[config.mk]
export PLATFORM = asap7
export DESIGN_NAME = traffic_ctrl_rr
export DESIGN_NICKNAME = d
export VERILOG_FILES = /design/src/rtl/traffic_pkg.sv /design/src/rtl/traffic_ctrl_rr_rr_pick.sv /design/src/rtl/traffic_ctrl_rr.sv
export SDC_FILE = /design/constraint.sdc
export NUM_CORES = 1
export LEC_CHECK = 0
export ABC_CLOCK_PERIOD_IN_PS = 245
export BUFFER_PORTS_ARGS = -buffer_cell BUFx2_ASAP7_75t_R
export CAP_MARGIN = 20
export CORE_UTILIZATION = 32
export CORNER = BC
export DETAILED_ROUTE_END_ITERATION = 8
export PLACE_DENSITY_LB_ADDON = 0.05
export SLEW_MARGIN = 5
export SYNTH_ARGS = -nofsm -noshare
export SYNTH_HDL_FRONTEND = slang
export SYNTH_SLANG_ARGS = --single-unit
[constraint.sdc]
# times in ps, capacitances in fF
create_clock -name clk -period 245 [get_ports clk]
set_input_delay 49 -clock clk [delete_from_list [all_inputs] [get_ports clk]]
set_output_delay 49 -clock clk [all_outputs]
set_load 2 [all_outputs]
[src/rtl/traffic_pkg.sv]
// -----------------------------------------------------------------------------
// traffic_pkg
// Shared types and constants for the round-robin traffic phase controller.
//   state_t      : controller phase (GREEN / YELLOW / ALL_RED), 2-bit encoding;
//                  the fourth encoding is illegal and recovers to reset values.
//   dir_w()      : width of an approach index for a given approach count.
//   DEF_*        : default timing / geometry constants.
// -----------------------------------------------------------------------------
package traffic_pkg;

  typedef enum logic [1:0] {
    GREEN   = 2'b00,
    YELLOW  = 2'b01,
    ALL_RED = 2'b10
  } state_t;

  localparam int DEF_NUM_DIR      = 4;
  localparam int DEF_SENS_PER_DIR = 2;
  localparam int DEF_GREEN_MIN    = 8;
  localparam int DEF_GREEN_MAX    = 32;
  localparam int DEF_YELLOW_CYC   = 3;
  localparam int DEF_ALLRED_CYC   = 2;

  // An approach index needs at least one bit even for two approaches.
  function automatic int dir_w(input int n);
    return (n <= 2) ? 1 : $clog2(n);
  endfunction

endpackage

[src/rtl/traffic_ctrl_rr_rr_pick.sv]
// -----------------------------------------------------------------------------
// rr_pick
// Combinational round-robin search: returns the first set bit of req found
// when scanning start, start+1, ... modulo NUM_DIR.
//   req   in  NUM_DIR          request vector
//   start in  $clog2(NUM_DIR)  first index examined
//   found out 1                some request bit is set
//   idx   out $clog2(NUM_DIR)  index of the first requester (0 when none)
// -----------------------------------------------------------------------------
module rr_pick
  import traffic_pkg::*;
#(
  parameter int NUM_DIR = DEF_NUM_DIR
) (
  input  logic [NUM_DIR-1:0]         req,
  input  logic [$clog2(NUM_DIR)-1:0] start,
  output logic                       found,
  output logic [$clog2(NUM_DIR)-1:0] idx
);

  localparam int DW = $clog2(NUM_DIR);

  logic [DW-1:0] pos;

  // Walk the ring once from start; the first hit wins and later hits are
  // ignored because found is already set.
  always_comb begin
    found = 1'b0;
    idx   = '0;
    pos   = '0;
    for (int k = 0; k < NUM_DIR; k++) begin
      pos = DW'((32'(start) + 32'(k)) % NUM_DIR);
      if (!found && req[pos]) begin
        found = 1'b1;
        idx   = pos;
      end
    end
  end

endmodule

[src/rtl/traffic_ctrl_rr.sv]
// -----------------------------------------------------------------------------
// traffic_ctrl_rr
// N-approach traffic-light phase controller with min/max green, yellow and
// all-red clearance, granting sensor demand round-robin after the current
// approach. All outputs are registered.
//   clk          in  1                      system clock
//   rst_n        in  1                      async active-low reset
//   sensors      in  NUM_DIR*SENS_PER_DIR   demand, approach d owns
//                                           bits [d*SENS_PER_DIR +: SENS_PER_DIR]
//   preempt_vld  in  1                      (TRAFFIC_PREEMPT_EN only)
//   preempt_dir  in  $clog2(NUM_DIR)        (TRAFFIC_PREEMPT_EN only)
//   green        out NUM_DIR                one-hot green lamp or zero
//   yellow       out NUM_DIR                one-hot yellow lamp or zero
//   all_red      out 1                      all-red clearance active
//   cur_dir      out $clog2(NUM_DIR)        approach owning green/yellow
//   phase_start  out 1                      first green cycle of new approach
// Optional feature macro: TRAFFIC_PREEMPT_EN (emergency preemption).
// -----------------------------------------------------------------------------
module traffic_ctrl_rr
  import traffic_pkg::*;
#(
  parameter int NUM_DIR      = DEF_NUM_DIR,
  parameter int SENS_PER_DIR = DEF_SENS_PER_DIR,
  parameter int GREEN_MIN    = DEF_GREEN_MIN,
  parameter int GREEN_MAX    = DEF_GREEN_MAX,
  parameter int YELLOW_CYC   = DEF_YELLOW_CYC,
  parameter int ALLRED_CYC   = DEF_ALLRED_CYC
) (
  input  logic                            clk,
  input  logic                            rst_n,
  input  logic [NUM_DIR*SENS_PER_DIR-1:0] sensors,
`ifdef TRAFFIC_PREEMPT_EN
  input  logic                            preempt_vld,
  input  logic [$clog2(NUM_DIR)-1:0]      preempt_dir,
`endif
  output logic [NUM_DIR-1:0]              green,
  output logic [NUM_DIR-1:0]              yellow,
  output logic                            all_red,
  output logic [$clog2(NUM_DIR)-1:0]      cur_dir,
  output logic                            phase_start
);

  localparam int DW = $clog2(NUM_DIR);
  localparam int TW = $clog2(GREEN_MAX + 1);

  state_t            state_q, state_d;
  logic [DW-1:0]     nxt_dir_q, nxt_dir_d, cur_dir_d;
  logic [TW-1:0]     timer_q, timer_d, timer_inc;
  logic [31:0]       t_ext;
  logic [NUM_DIR-1:0] req, req_other;
  logic [DW-1:0]     search_start;
  logic              cand_found;
  logic [DW-1:0]     cand_idx;
  logic              pre_act;
  logic [DW-1:0]     pre_dir;
  logic              leave_green;
  logic [NUM_DIR-1:0] green_d, yellow_d;
  logic              all_red_d, phase_start_d;

  // Per-approach demand; the current approach is masked out so the ring
  // search starting just after it can only land on another approach.
  always_comb begin
    req = '0;
    for (int d = 0; d < NUM_DIR; d++) begin
      req[d] = |sensors[d*SENS_PER_DIR +: SENS_PER_DIR];
    end
    req_other    = req & ~(NUM_DIR'(1) << cur_dir);
    search_start = (32'(cur_dir) + 32'd1 == 32'(NUM_DIR)) ? '0 : cur_dir + 1'b1;
  end

  rr_pick #(
    .NUM_DIR (NUM_DIR)
  ) u_pick (
    .req   (req_other),
    .start (search_start),
    .found (cand_found),
    .idx   (cand_idx)
  );

  // Preemption collapses to a constant-off request in the default build so
  // the phase logic below is identical in both configurations.
`ifdef TRAFFIC_PREEMPT_EN
  assign pre_act = preempt_vld && (32'(preempt_dir) < 32'(NUM_DIR));
  assign pre_dir = preempt_dir;
`else
  assign pre_act = 1'b0;
  assign pre_dir = '0;
`endif

  assign t_ext     = 32'(timer_q);
  assign timer_inc = (t_ext >= 32'(GREEN_MAX)) ? timer_q : timer_q + 1'b1;

  // Green is released either when the own approach went idle after the
  // minimum, or unconditionally at the maximum, but only if someone waits.
  assign leave_green = cand_found &&
                       ((!req[cur_dir] && t_ext >= 32'(GREEN_MIN - 1)) ||
                        t_ext >= 32'(GREEN_MAX - 1));

  // Next-state logic. The registered outputs are derived from the next state
  // so lamps change on the same edge as the state itself.
  always_comb begin
    state_d   = state_q;
    cur_dir_d = cur_dir;
    nxt_dir_d = nxt_dir_q;
    timer_d   = timer_inc;

    case (state_q)
      GREEN: begin
        if (pre_act) begin
          if (pre_dir != cur_dir) begin
            state_d   = YELLOW;
            nxt_dir_d = pre_dir;
          end
        end else if (leave_green) begin
          state_d   = YELLOW;
          nxt_dir_d = cand_idx;
        end
      end
      YELLOW: begin
        if (pre_act) nxt_dir_d = pre_dir;
        if (t_ext >= 32'(YELLOW_CYC - 1)) begin
          if (ALLRED_CYC == 0) begin
            state_d   = GREEN;
            cur_dir_d = nxt_dir_d;
          end else begin
            state_d = ALL_RED;
          end
        end
      end
      ALL_RED: begin
        if (pre_act) nxt_dir_d = pre_dir;
        if ((ALLRED_CYC == 0) || t_ext >= 32'(ALLRED_CYC - 1)) begin
          state_d   = GREEN;
          cur_dir_d = nxt_dir_d;
        end
      end
      default: begin
        state_d   = GREEN;
        cur_dir_d = '0;
        nxt_dir_d = '0;
      end
    endcase

    if (state_d != state_q) timer_d = '0;

    green_d       = (state_d == GREEN)  ? (NUM_DIR'(1) << cur_dir_d) : '0;
    yellow_d      = (state_d == YELLOW) ? (NUM_DIR'(1) << cur_dir_d) : '0;
    all_red_d     = (state_d == ALL_RED);
    phase_start_d = (state_d == GREEN) &&
                    ((state_q == YELLOW) || (state_q == ALL_RED));
  end

  // State, timer and lamp registers all move together on the rising edge;
  // reset parks the controller on approach 0 green.
  always_ff @(posedge clk or negedge rst_n) begin
    if (!rst_n) begin
      state_q     <= GREEN;
      cur_dir     <= '0;
      nxt_dir_q   <= '0;
      timer_q     <= '0;
      green       <= NUM_DIR'(1);
      yellow      <= '0;
      all_red     <= 1'b0;
      phase_start <= 1'b0;
    end else begin
      state_q     <= state_d;
      cur_dir     <= cur_dir_d;
      nxt_dir_q   <= nxt_dir_d;
      timer_q     <= timer_d;
      green       <= green_d;
      yellow      <= yellow_d;
      all_red     <= all_red_d;
      phase_start <= phase_start_d;
    end
  end

endmodule
Yosys cells after proc, flatten, opt, wreduce, memory -nomap -nowiden
Cells that the tools add are included.
- bitwise operators: 3
- reductions and logical operators: 21
- shift-type cells: 2
- add/sub/neg operators: 6
- equal/unequal tests: 8
- divide/modulo/power cells: 0
- mux-type cells: 31
- multipliers: 0
- magnitude comparators: 10
- operator list (kind ; number):
    $mux 2 ; 10
    $lt 2x3->1 const B ; 5
    $mux 6 ; 2
    $reduce_or 2->1 ; 6
    $bmux 1 s2 ; 5
    $mux 1 ; 9
    $mux 4 ; 2
    $pmux 2 s2 ; 2
    $shl 1x2->4 const A ; 2
    $add 6x1->6 const B ; 1
    $ge 6x1->1 const B ; 1
    $ge 6x2->1 const B ; 1
    $ge 6x3->1 const B ; 1
    $ge 6x5->1 const B ; 1
    $ge 6x6->1 const B ; 1
    $logic_and 1x1->1 ; 6
    $pmux 2 s3 ; 1
    $add 2x1->2 const B ; 2
    $add 2x2->2 const B ; 2
    $and 4x4->4 ; 1
    $eq 2x1->1 const B ; 2
    $eq 2x2->1 const B ; 2
    $logic_not 1->1 ; 4
    $logic_not 2->1 ; 2
    other kinds (9) ; 10
- bits in latches: 0
- register bits: 22
- output and inout bits: 12
- memories: 0
- bits in read-only memories: 0
- bits in writable memories: 0

Depth between registers and ports, before layout
Gate-level depths: netlist of the first run.
- depth in word-level cells: 20
- gate-level depth with buffers: 8
- gate-level depth less buffers: 6

By module
Synthesis of the first run repeated with hierarchy kept, for this count alone.
- cells, all modules: 123
- area total of the unflattened synthesis: 17.758 µm²
- by module, submodules not included (module ; cells each ; area each (µm²) ; times used ; seq. area each (µm²)):
    traffic_ctrl_rr ; 108 ; 16.359 ; 1 ; 7.961
    rr_pick ; 15 ; 1.400 ; 1 ; 0.000

Least setup slack after synthesis of the first run
OpenSTA, ideal clock, no wires.
- path kind: register to register
- from: register timer_q[5]
- to: register yellow[1]
- period minus slack after synthesis: 210.3 ps
- library setup time: 14.6 ps
- required time: 230.4 ps
- data arrival time: 195.7 ps
- stages on the path, launching flop included: 7
- slack: 34.7 ps
- cells stage by stage: DFFASRHQNx1 AND5x2 AND3x2 OR3x2 OAI22x1 AND3x4 AND2x4
- RTL lines (what ; RTL line ; source):
    from (decl) ; traffic_ctrl_rr.sv:48 ; logic [TW-1:0] timer_q, timer_d, timer_inc;
    from (signal assigned) ; traffic_ctrl_rr.sv:169 ; timer_q <= timer_d;
    $ge 6x1->1 ; traffic_ctrl_rr.sv:132 ; if ((ALLRED_CYC == 0) || t_ext >= 32'(ALLRED_CYC - 1)) begin
    $mux 2 ; traffic_ctrl_rr.sv:132 ;
    $pmux 2 s2 ; traffic_ctrl_rr.sv:107 ; case (state_q)
    named net cur_dir_d[0] ; traffic_ctrl_rr.sv:47 ; logic [DW-1:0] nxt_dir_q, nxt_dir_d, cur_dir_d;
    $shl 1x2->4 ; traffic_ctrl_rr.sv:147 ; yellow_d = (state_d == YELLOW) ? (NUM_DIR'(1) << cur_dir_d) : '0;
    $mux 4 ; traffic_ctrl_rr.sv:147 ;
    named net yellow_d[1] ; traffic_ctrl_rr.sv:57 ; logic [NUM_DIR-1:0] green_d, yellow_d;
    to (signal assigned) ; traffic_ctrl_rr.sv:171 ; yellow <= yellow_d;
    to (decl) ; traffic_ctrl_rr.sv:37 ; output logic [NUM_DIR-1:0] yellow,
The timed path passes the listed nets, and every way through them passes these cells.
A chain may end at the register's enable or synchronous reset.

Final worst setup path of the first run
- from: register cur_dir[0]
- to: register yellow[3]
- word-level cells in the longest chain between the ends: 20
- ends and longest elaborated chain (what ; RTL line ; source):
    from (decl) ; traffic_ctrl_rr.sv:39 ; output logic [$clog2(NUM_DIR)-1:0] cur_dir,
    from (signal assigned) ; traffic_ctrl_rr.sv:167 ; cur_dir <= cur_dir_d;
    branches (longest 15 deep; another with $add 2x1->3) ; -- ;
    $logic_and 1x1->1 * ; traffic_ctrl_rr.sv:95 ; assign leave_green = cand_found &&
    $mux 2 * ; traffic_ctrl_rr.sv:114 ; end else if (leave_green) begin
    $pmux 2 s3 * ; traffic_ctrl_rr.sv:107 ;
    named net state_d[0] ; traffic_ctrl_rr.sv:46 ; state_t state_q, state_d;
    $eq 2x1->1 * ; traffic_ctrl_rr.sv:147 ;
    $mux 4 * ; traffic_ctrl_rr.sv:147 ;
    named net yellow_d[3] ; traffic_ctrl_rr.sv:57 ;
Mark *: on every way through the listed nets, which the timed path passes. The select of a mux whose other input is x is not followed.

==> flow_summary.json, run 1 <==
{
  "status": "finished, final reports clean",
  "min_period_ps": 223,
  "grt_max_degree": 22,
  "insertion_delay_ps": 36,
  "fp.dieH_microns": 9.51,
  "initial_utilization": 0.332,
  "io_pins": 22,
  "drtIter0Drc": 19,
  "fin_util": 0.411,
  "grt_usage": 0.0462,
  "diodes": 0,
  "gr-total-overflow": 0,
  "numCtsBuffers": 3,
  "grt_first_pass_wirelength_microns": 524,
  "die_w_microns": 9.51,
  "synth_top_cell_by_area": "DFFASRHQNx1",
  "total_leakage_power_nw": 11.8,
  "max-slew-margin-rel": 0.749,
  "port_buffers": 21,
  "netlist_area_sq_um": 18.0,
  "ys_seq_elements": 21,
  "r2r-start": "cur_dir[0]$_DFF_PN0_",
  "finalClockSkew_ps": 3.71,
  "drt-m2-wl_microns": 110,
  "gp_congestion": 0.497,
  "required_ps": 269,
  "layout-drive-gt1-share": 0.395,
  "async_reset_ff_frac": 1.00,
  "dr_total_vias": 1174,
  "cp_data_arrival_time_ps": 247,
  "syn2layout_area_growth_pct": 23.9,
  "end_kind": "flop",
  "cts.path.max_buffers": 2,
  "dr_wl_m3_microns": 164,
  "syn-mean-instance-area_sq_um": 0.142,
  "worstHoldPathType": "in -> async",
  "r2r_slack_ps": 22,
  "antenna_left": 0,
  "cts_root_buf": "BUFx2",
  "finalInstanceArea_sq_um": 22.4,
  "wl_m4_microns": 21,
  "layout_commonest_cell": "BUFx2",
  "regArea_sq_um": 7.96,
  "finalCritPeriodShare": 0.911,
  "fmax_ghz": 4.48,
  "synth_compound_gate_area_share": 0.138,
  "tns_ps": 0,
  "worstMarginPinSlew_ps": 80.2,
  "power_density_nw_per_um2": 32200,
  "top_layer": "M5",
  "netlist_instances": 127,
  "wl_per_cell_microns": 1.35,
  "multiInputGateArea_sq_um": 8.69,
  "synth_ff_type": "DFFASRHQNx1",
  "worst_slack_ps": 21.8,
  "htreeDepth": 1,
  "drt_pass1_iterations": 2,
  "rsz0062_at_grt": "false",
  "postCtsHoldBufs": 0,
  "nFillCells": 299,
  "synthSimpleGateAreaFrac": 0.335,
  "final_max_slew_viol_count": 0,
  "critical_path.max_fanout": 7,
  "via_per_inst": 5.19,
  "drc": 0,
  "cts_tree": "done",
  "most-common-layout-cells": "24 x BUFx2, 21 x DFFASRHQNx1, 21 x TIEHIx1",
  "r2r_cells": 6,
  "hold_viol": 0,
  "r2r-end": "yellow[3]$_DFF_PN0_",
  "synth_area_leaders": "DFFASRHQNx1 44%, AND2x4 4.9%, NOR2x1 4.4%",
  "rows": 27,
  "core_area_sq_um": 54.3,
  "grt_pass1_vias": 1205,
  "vdd_ir_drop_max_mv": 5.59,
  "post_dp_cell_area_sq_um": 21.9,
  "setup_violations": 0,
  "post-place-ws_ps": 21.3,
  "maxCapViolations": 0,
  "dp_hpwl_microns": 251,
  "crit_type": "reg -> reg",
  "seq_area_frac_synth": 0.441,
  "power.total_w": 0.000719,
  "cts_sinks": 21,
  "yosys_warnings": 1,
  "synth_xor_area_frac": 0.00889,
  "drt-total-wl_microns": 305,
  "nNetsFinal": 183,
  "synthAdderAreaFrac": 0,
  "cts_resized": 0,
  "cts.clk_slew.worst_paths_ps": 27,
  "synthDominantCellAreaShare": 0.441,
  "synth_comb_area_leader": "simple AND/OR/NAND/NOR gates",
  "cp-start-kind": "flop",
  "synth.distinct_cells": 31,
  "cts_setup_buffers": 0,
  "die_area_sq_um": 90.4
}
## routing by layer
metal | vias up | GRT usage
M3 | 36 | 0.0993
M2 | 645 | 0.0893
M6 | 0 | 0
M7 | - | 0
M4 | 11 | 0.0184
M5 | 0 | 0.0178
M1 | 482 | -
## per-stage QoR
stage               std cells  hold WS (ps)
floorplan                 147          23.2
global placement          222          47.7
detailed placement        222          48.0
CTS                       226          19.1
global route              226          18.1
finish                    226          17.1
## Yosys cell counts, types with 2 or more instances
cell and count:
AO21x1 4, AND3x1 7, AND2x2 5, NAND2x1 8, OA211x2 3, BUFx3 2
OR2x4 3, INVx1 17, AND4x2 2, OAI22x1 2, OAI21x1 5, BUFx6f 2
OA21x2 4, NOR2x1 9, OR2x2 8, DFFASRHQNx1 21, AND3x2 2, OR3x1 5
AND2x4 6
## how the worst max path moves through the flow
stage,endpoint,cells past startpoint,slack (ps),from
2_1_floorplan,yellow[1]$_DFF_PN0_,6,35,timer_q[5]$_DFFE_PN0P_
3_3_place_gp,yellow[2]$_DFF_PN0_,7,23,sensors[7]
3_5_place_dp,yellow[3]$_DFF_PN0_,7,21,sensors[7]
4_1_cts,green[2]$_DFF_PN0_,7,22,cur_dir[0]$_DFF_PN0_
5_1_grt,yellow[3]$_DFF_PN0_,6,16,cur_dir[0]$_DFF_PN0_
6_report,yellow[3]$_DFF_PN0_,6,22,cur_dir[0]$_DFF_PN0_
## state kept, by name (all words and copies together) (netlist names)
signal       flops
all_red          1
green            4
nxt_dir_q        2
cur_dir          2
timer_q          6
phase_start      1
state_q          1
yellow           4
## cell families after synthesis
family	count (synthesis)
buffers and inverters	23
AND/OR/NAND/NOR	59
other	1
XOR/XNOR	1
AO/OA/AOI/OAI	22
flip-flops	21
## power breakdown
part / internal (W) / total [W] / switching, W
clock network: 0.0000443 / 0.0000855 / 0.0000411
registers: 0.000180 / 0.000233 / 0.0000527
logic: 0.000210 / 0.000401 / 0.000190
## critical path: stages (launching register included)
cell         delay [ps]
DFFASRHQNx1          59
OR3x1                27
OA211x2              25
OR3x1                20
AO221x1              39
OAI21x1              23
AND2x4               17
## final cells by class
class | instances | share of cell area
Tap cell | 54 | 0.0705
Inverter | 19 | 0.0391
Multi-Input combinational cell | 82 | 0.389
Timing Repair Buffer | 25 | 0.0841
Clock buffer | 4 | 0.0202
Sequential cell | 21 | 0.356
Tie cell | 21 | 0.0411
(Power assumes the default switching activity.)
==> run 2: changes to the inputs <==
ABC_CLOCK_PERIOD_IN_PS = 280   (was 245)
clock period = 280 ps   (was 245 ps; I/O delays follow)
==> flow_summary.json, run 2 (synthesis gave the netlist of run 1 again) <==
{
  "largest_registers": "timer_q: 6 flops, green: 4 flops, yellow: 4 flops",
  "syn2layout_area_growth_pct": 21.1,
  "finalInstanceArea_sq_um": 21.8,
  "final_max_slew_viol_count": 0,
  "finalClockSkew_ps": 3.03,
  "cp-start-kind": "flop",
  "insertion_delay_ps": 35,
  "cts_setup_buffers": 0,
  "drt-total-wl_microns": 296,
  "layout-drive-gt1-share": 0.381,
  "cts.path.max_buffers": 2,
  "dp_hpwl_microns": 236,
  "nNetsFinal": 179,
  "cts.clk_slew.worst_paths_ps": 26,
  "cp_top_family": "compound AO/OA/AOI/OAI gates",
  "max-slew-margin-rel": 0.774,
  "dr_total_vias": 1189,
  "drt_pass1_iterations": 2,
  "crit_top_cell": "OR3x1",
  "total_leakage_power_nw": 11.2,
  "via_per_inst": 5.36,
  "crit_type": "reg -> reg",
  "fmax_ghz": 4.30,
  "rows": 27,
  "required_ps": 303,
  "wl_per_cell_microns": 1.33,
  "diodes": 0,
  "htreeDepth": 1,
  "hold_viol": 0,
  "status": "finished, final reports clean",
  "grt_pass1_vias": 1195,
  "cts_resized": 0,
  "tns_ps": 0,
  "die_w_microns": 9.51,
  "power_density_nw_per_um2": 27400,
  "port_buffers": 21,
  "worstHoldPathType": "in -> async",
  "maxCapViolations": 0,
  "grt_first_pass_wirelength_microns": 514,
  "postCtsHoldBufs": 0,
  "cp_data_arrival_time_ps": 256,
  "cts_root_buf": "BUFx2",
  "initial_utilization": 0.332,
  "grt_max_degree": 22,
  "cts_tree": "done",
  "drtIter0Drc": 18,
  "antenna_left": 0,
  "top_register": "timer_q",
  "gp_congestion": 0.495,
  "r2r_slack_ps": 48,
  "numCtsBuffers": 3,
  "grt_usage": 0.0449,
  "layout_commonest_cell": "BUFx2",
  "largest_reg_flops": 6,
  "most-common-layout-cells": "25 x BUFx2, 21 x DFFASRHQNx1, 21 x TIEHIx1",
  "setup_violations": 0,
  "die_area_sq_um": 90.4,
  "io_pins": 22,
  "rsz0062_at_grt": "false",
  "cts_sinks": 21,
  "gr-total-overflow": 0,
  "fp.dieH_microns": 9.51,
  "finalCritPeriodShare": 0.830,
  "min_period_ps": 232,
  "worstMarginPinSlew_ps": 72.3,
  "drc": 0,
  "vdd_ir_drop_max_mv": 3.61,
  "critical_path.max_fanout": 7,
  "crit_chain": "OR3x1 -> OA211x2 -> OR3x1 -> AO221x1 -> OAI21x1 -> AND2x4",
  "slowest_stage": "DFFASRHQNx1",
  "worst-path-stages": 6,
  "max_stage_delay_ps": 66,
  "post_dp_cell_area_sq_um": 21.5,
  "r2r_cells": 6,
  "cp_num_buf_inv": 0,
  "core_area_sq_um": 54.3,
  "end_kind": "flop",
  "r2r-start": "cur_dir[0]$_DFF_PN0_",
  "r2r-end": "yellow[2]$_DFF_PN0_"
}
## run 2: cell count changes in the layout (fill, tap and decap cells not counted), sizes merged
| cell | before | now |
|---|---|---|
| BUF | 29 | 25 |
## run 2: cell type report
class	instances	area, sq um
inverter	19	0.875
clock buffer	4	0.292
multi-input combinational	82	8.69
sequential	21	7.96
timing repair buffer	21	1.53
fill	314	32.5
tie	21	0.919
tap	54	1.57
## run 2: how the worst max path moves through the flow
stage / start / end
2_1_floorplan: timer_q[5]$_DFFE_PN0P_ / yellow[1]$_DFF_PN0_
3_3_place_gp: sensors[7] / yellow[2]$_DFF_PN0_
3_5_place_dp: sensors[7] / yellow[3]$_DFF_PN0_
4_1_cts: cur_dir[0]$_DFF_PN0_ / yellow[2]$_DFF_PN0_
5_1_grt: cur_dir[0]$_DFF_PN0_ / yellow[2]$_DFF_PN0_
6_report: cur_dir[0]$_DFF_PN0_ / yellow[2]$_DFF_PN0_
## run 2: metal layers
| layer | global-route usage | vias to the layer above | routed length (microns) |
|---|---|---|---|
| M1 | - | 474 | - |
| M2 | 0.0853 | 664 | 108 |
| M3 | 0.0983 | 40 | 158 |
| M4 | 0.0175 | 11 | 19 |
| M5 | 0.0168 | 0 | 9 |
| M6 | 0 | 0 | 0 |
| M7 | 0 | - | 0 |
## run 2: metrics by stage
step	setup WS (ps)	util	hold slack [ps]	std cells	power (W)
2_1_floorplan	69.7	-	30.2	147	0.000511
3_3_place_gp	51.4	0.397	48.0	218	0.000550
3_5_place_dp	49.6	0.397	48.6	218	0.000550
4_1_cts	48.2	0.402	27.3	222	0.000603
5_1_grt	41.2	0.402	27.5	222	0.000623
6_report	47.5	0.402	27.6	222	0.000597
## run 2: power breakdown
part	leakage, nW	internal (W)	switching [W]	total (W)
Clock	0.174	0.0000192	0.0000343	0.0000534
Sequential	2.27	0.000158	0.0000525	0.000210
Combinational	8.73	0.000176	0.000158	0.000334
==> run 3: changes to the inputs <==
ABC_CLOCK_PERIOD_IN_PS = 210   (was 280)
clock period = 210 ps   (was 280 ps; I/O delays follow)
==> flow_summary.json, run 3 (synthesis gave the netlist of run 1 again) <==
{
  "die_w_microns": 9.51,
  "setup_violations": 0,
  "required_ps": 237,
  "core_area_sq_um": 54.3,
  "crit_chain": "AND5x2 -> AND3x2 -> OR3x2 -> OAI22x1 -> AND3x4 -> AND2x4",
  "wl_per_cell_microns": 1.29,
  "fmax_ghz": 4.91,
  "worstHoldPathType": "in -> async",
  "fp.dieH_microns": 9.51,
  "critical_path.max_fanout": 5,
  "total_leakage_power_nw": 13.1,
  "internal_power_w": 0.000521,
  "largest_reg_flops": 6,
  "p_comb_frac": 0.622,
  "r2r_cells": 6,
  "r2r_slack_ps": 6,
  "drt_pass1_iterations": 3,
  "most-common-layout-cells": "24 x BUFx2, 21 x DFFASRHQNx1, 21 x TIEHIx1",
  "syn2layout_area_growth_pct": 31.1,
  "r2r-start": "timer_q[1]$_DFFE_PN0P_",
  "dr_total_vias": 1243,
  "finalNonFillerCells": 241,
  "min_period_ps": 204,
  "antenna_left": 0,
  "power_frac_seq": 0.292,
  "layout-drive-gt1-share": 0.449,
  "grt_pass1_vias": 1271,
  "post_dp_cell_area_sq_um": 23.3,
  "drt-total-wl_microns": 310,
  "port_buffers": 21,
  "cts.path.max_buffers": 2,
  "htreeDepth": 1,
  "largest_registers": "timer_q: 6 flops, green: 4 flops, yellow: 4 flops",
  "fin_util": 0.435,
  "grt_first_pass_wirelength_microns": 534,
  "place_inst": 237,
  "drc": 0,
  "worstMarginPinSlew_ps": 69.8,
  "p_switching_w": 0.000346,
  "cts_sinks": 21,
  "cp_top_family": "simple AND/OR/NAND/NOR gates",
  "end_kind": "flop",
  "io_pins": 22,
  "top_register": "timer_q",
  "cts_tree": "done",
  "die_area_sq_um": 90.4,
  "numCtsBuffers": 3,
  "drtIter0Drc": 40,
  "nNetsFinal": 198,
  "cp_num_buf_inv": 0,
  "grt_max_degree": 22,
  "nFillCells": 308,
  "diodes": 0,
  "layout_commonest_cell": "BUFx2",
  "final_max_slew_viol_count": 0,
  "vdd_ir_drop_max_mv": 5.00,
  "power.total_w": 0.000866,
  "dp_hpwl_microns": 260,
  "maxCapViolations": 0,
  "max-slew-margin-rel": 0.782,
  "finalCritPeriodShare": 0.970,
  "slowest_stage": "DFFASRHQNx1",
  "crit_type": "reg -> reg",
  "finalClockSkew_ps": 3.56,
  "status": "finished, final reports clean",
  "clkPwrFrac": 0.086,
  "cts_setup_buffers": 0,
  "rows": 27,
  "cp-start-kind": "flop",
  "tns_ps": 0,
  "cts.clk_slew.worst_paths_ps": 30,
  "cts_root_buf": "BUFx2",
  "via_per_inst": 5.16,
  "max_stage_delay_ps": 53,
  "power_density_nw_per_um2": 36600,
  "grt_usage": 0.0468,
  "gr-total-overflow": 0,
  "insertion_delay_ps": 36,
  "cp_data_arrival_time_ps": 231,
  "finalInstanceArea_sq_um": 23.6,
  "gp_congestion": 0.514,
  "swShare": 0.399,
  "hold_viol": 0,
  "rsz0062_at_grt": "true",
  "r2r-end": "yellow[1]$_DFF_PN0_",
  "initial_utilization": 0.332
}
[run 3: stage by stage]
step / hold WS, ps / worst slack, ps
finish: 9.27 / 6.26
global route: 7.71 / -0.247
CTS: 9.63 / 0.857
detailed placement: 48.7 / 2.61
global placement: 48.1 / 3.30
floorplan: 16.2 / 5.39
[run 3: power by group through the flow]
stage / Clock, W / Combinational [W] / Sequential [W]
2_1_floorplan: 0 / 0.000427 / 0.000255
3_3_place_gp: 0 / 0.000539 / 0.000258
3_5_place_dp: 0 / 0.000543 / 0.000259
4_1_cts: 0.0000761 / 0.000544 / 0.000254
5_1_grt: 0.0000811 / 0.000565 / 0.000257
6_report: 0.0000741 / 0.000539 / 0.000253
[run 3: final cells by class]
cell class              count  area (sq um)  area share
clock buffers               3         0.219     0.00925
clock inverters             1        0.0875     0.00370
inverters                  19         0.875      0.0370
multi-input cells          82          8.70       0.368
flip-flops and latches     21          7.96       0.337
well taps                  54          1.57      0.0666
tie cells                  21         0.919      0.0388
repair buffers             40          3.31       0.140
[run 3: layer usage]
layer	wire (microns)	track usage
M7	0	0
M6	0	0
M5	10	0.0173
M4	21	0.0184
M3	159	0.0990
M2	117	0.0929
[run 3: worst reg2reg max path: stages, from the launching register on]
cell and delay (ps):
DFFASRHQNx1 53, AND5x2 28, AND3x2 16, OR3x2 31, OAI22x1 25, AND3x4 28
AND2x4 14
[run 3: worst max path at each step]
stage	startpoint	slack (ps)	endpoint	cells after the start
2_1_floorplan	timer_q[3]$_DFFE_PN0P_	5	yellow[1]$_DFF_PN0_	6
3_3_place_gp	sensors[7]	3	nxt_dir_q[1]$_DFFE_PN0P_	8
3_5_place_dp	sensors[7]	3	nxt_dir_q[0]$_DFFE_PN0P_	8
4_1_cts	cur_dir[0]$_DFF_PN0_	0.9	nxt_dir_q[0]$_DFFE_PN0P_	7
5_1_grt	cur_dir[0]$_DFF_PN0_	-0.2	nxt_dir_q[0]$_DFFE_PN0P_	7
6_report	timer_q[1]$_DFFE_PN0P_	6	yellow[1]$_DFF_PN0_	6
[run 3: timing repair]
action / CTS / global route
hold buffers: 0 / 0
gates resized for setup: 0 / 1
setup endpoints to repair: 0 / 10
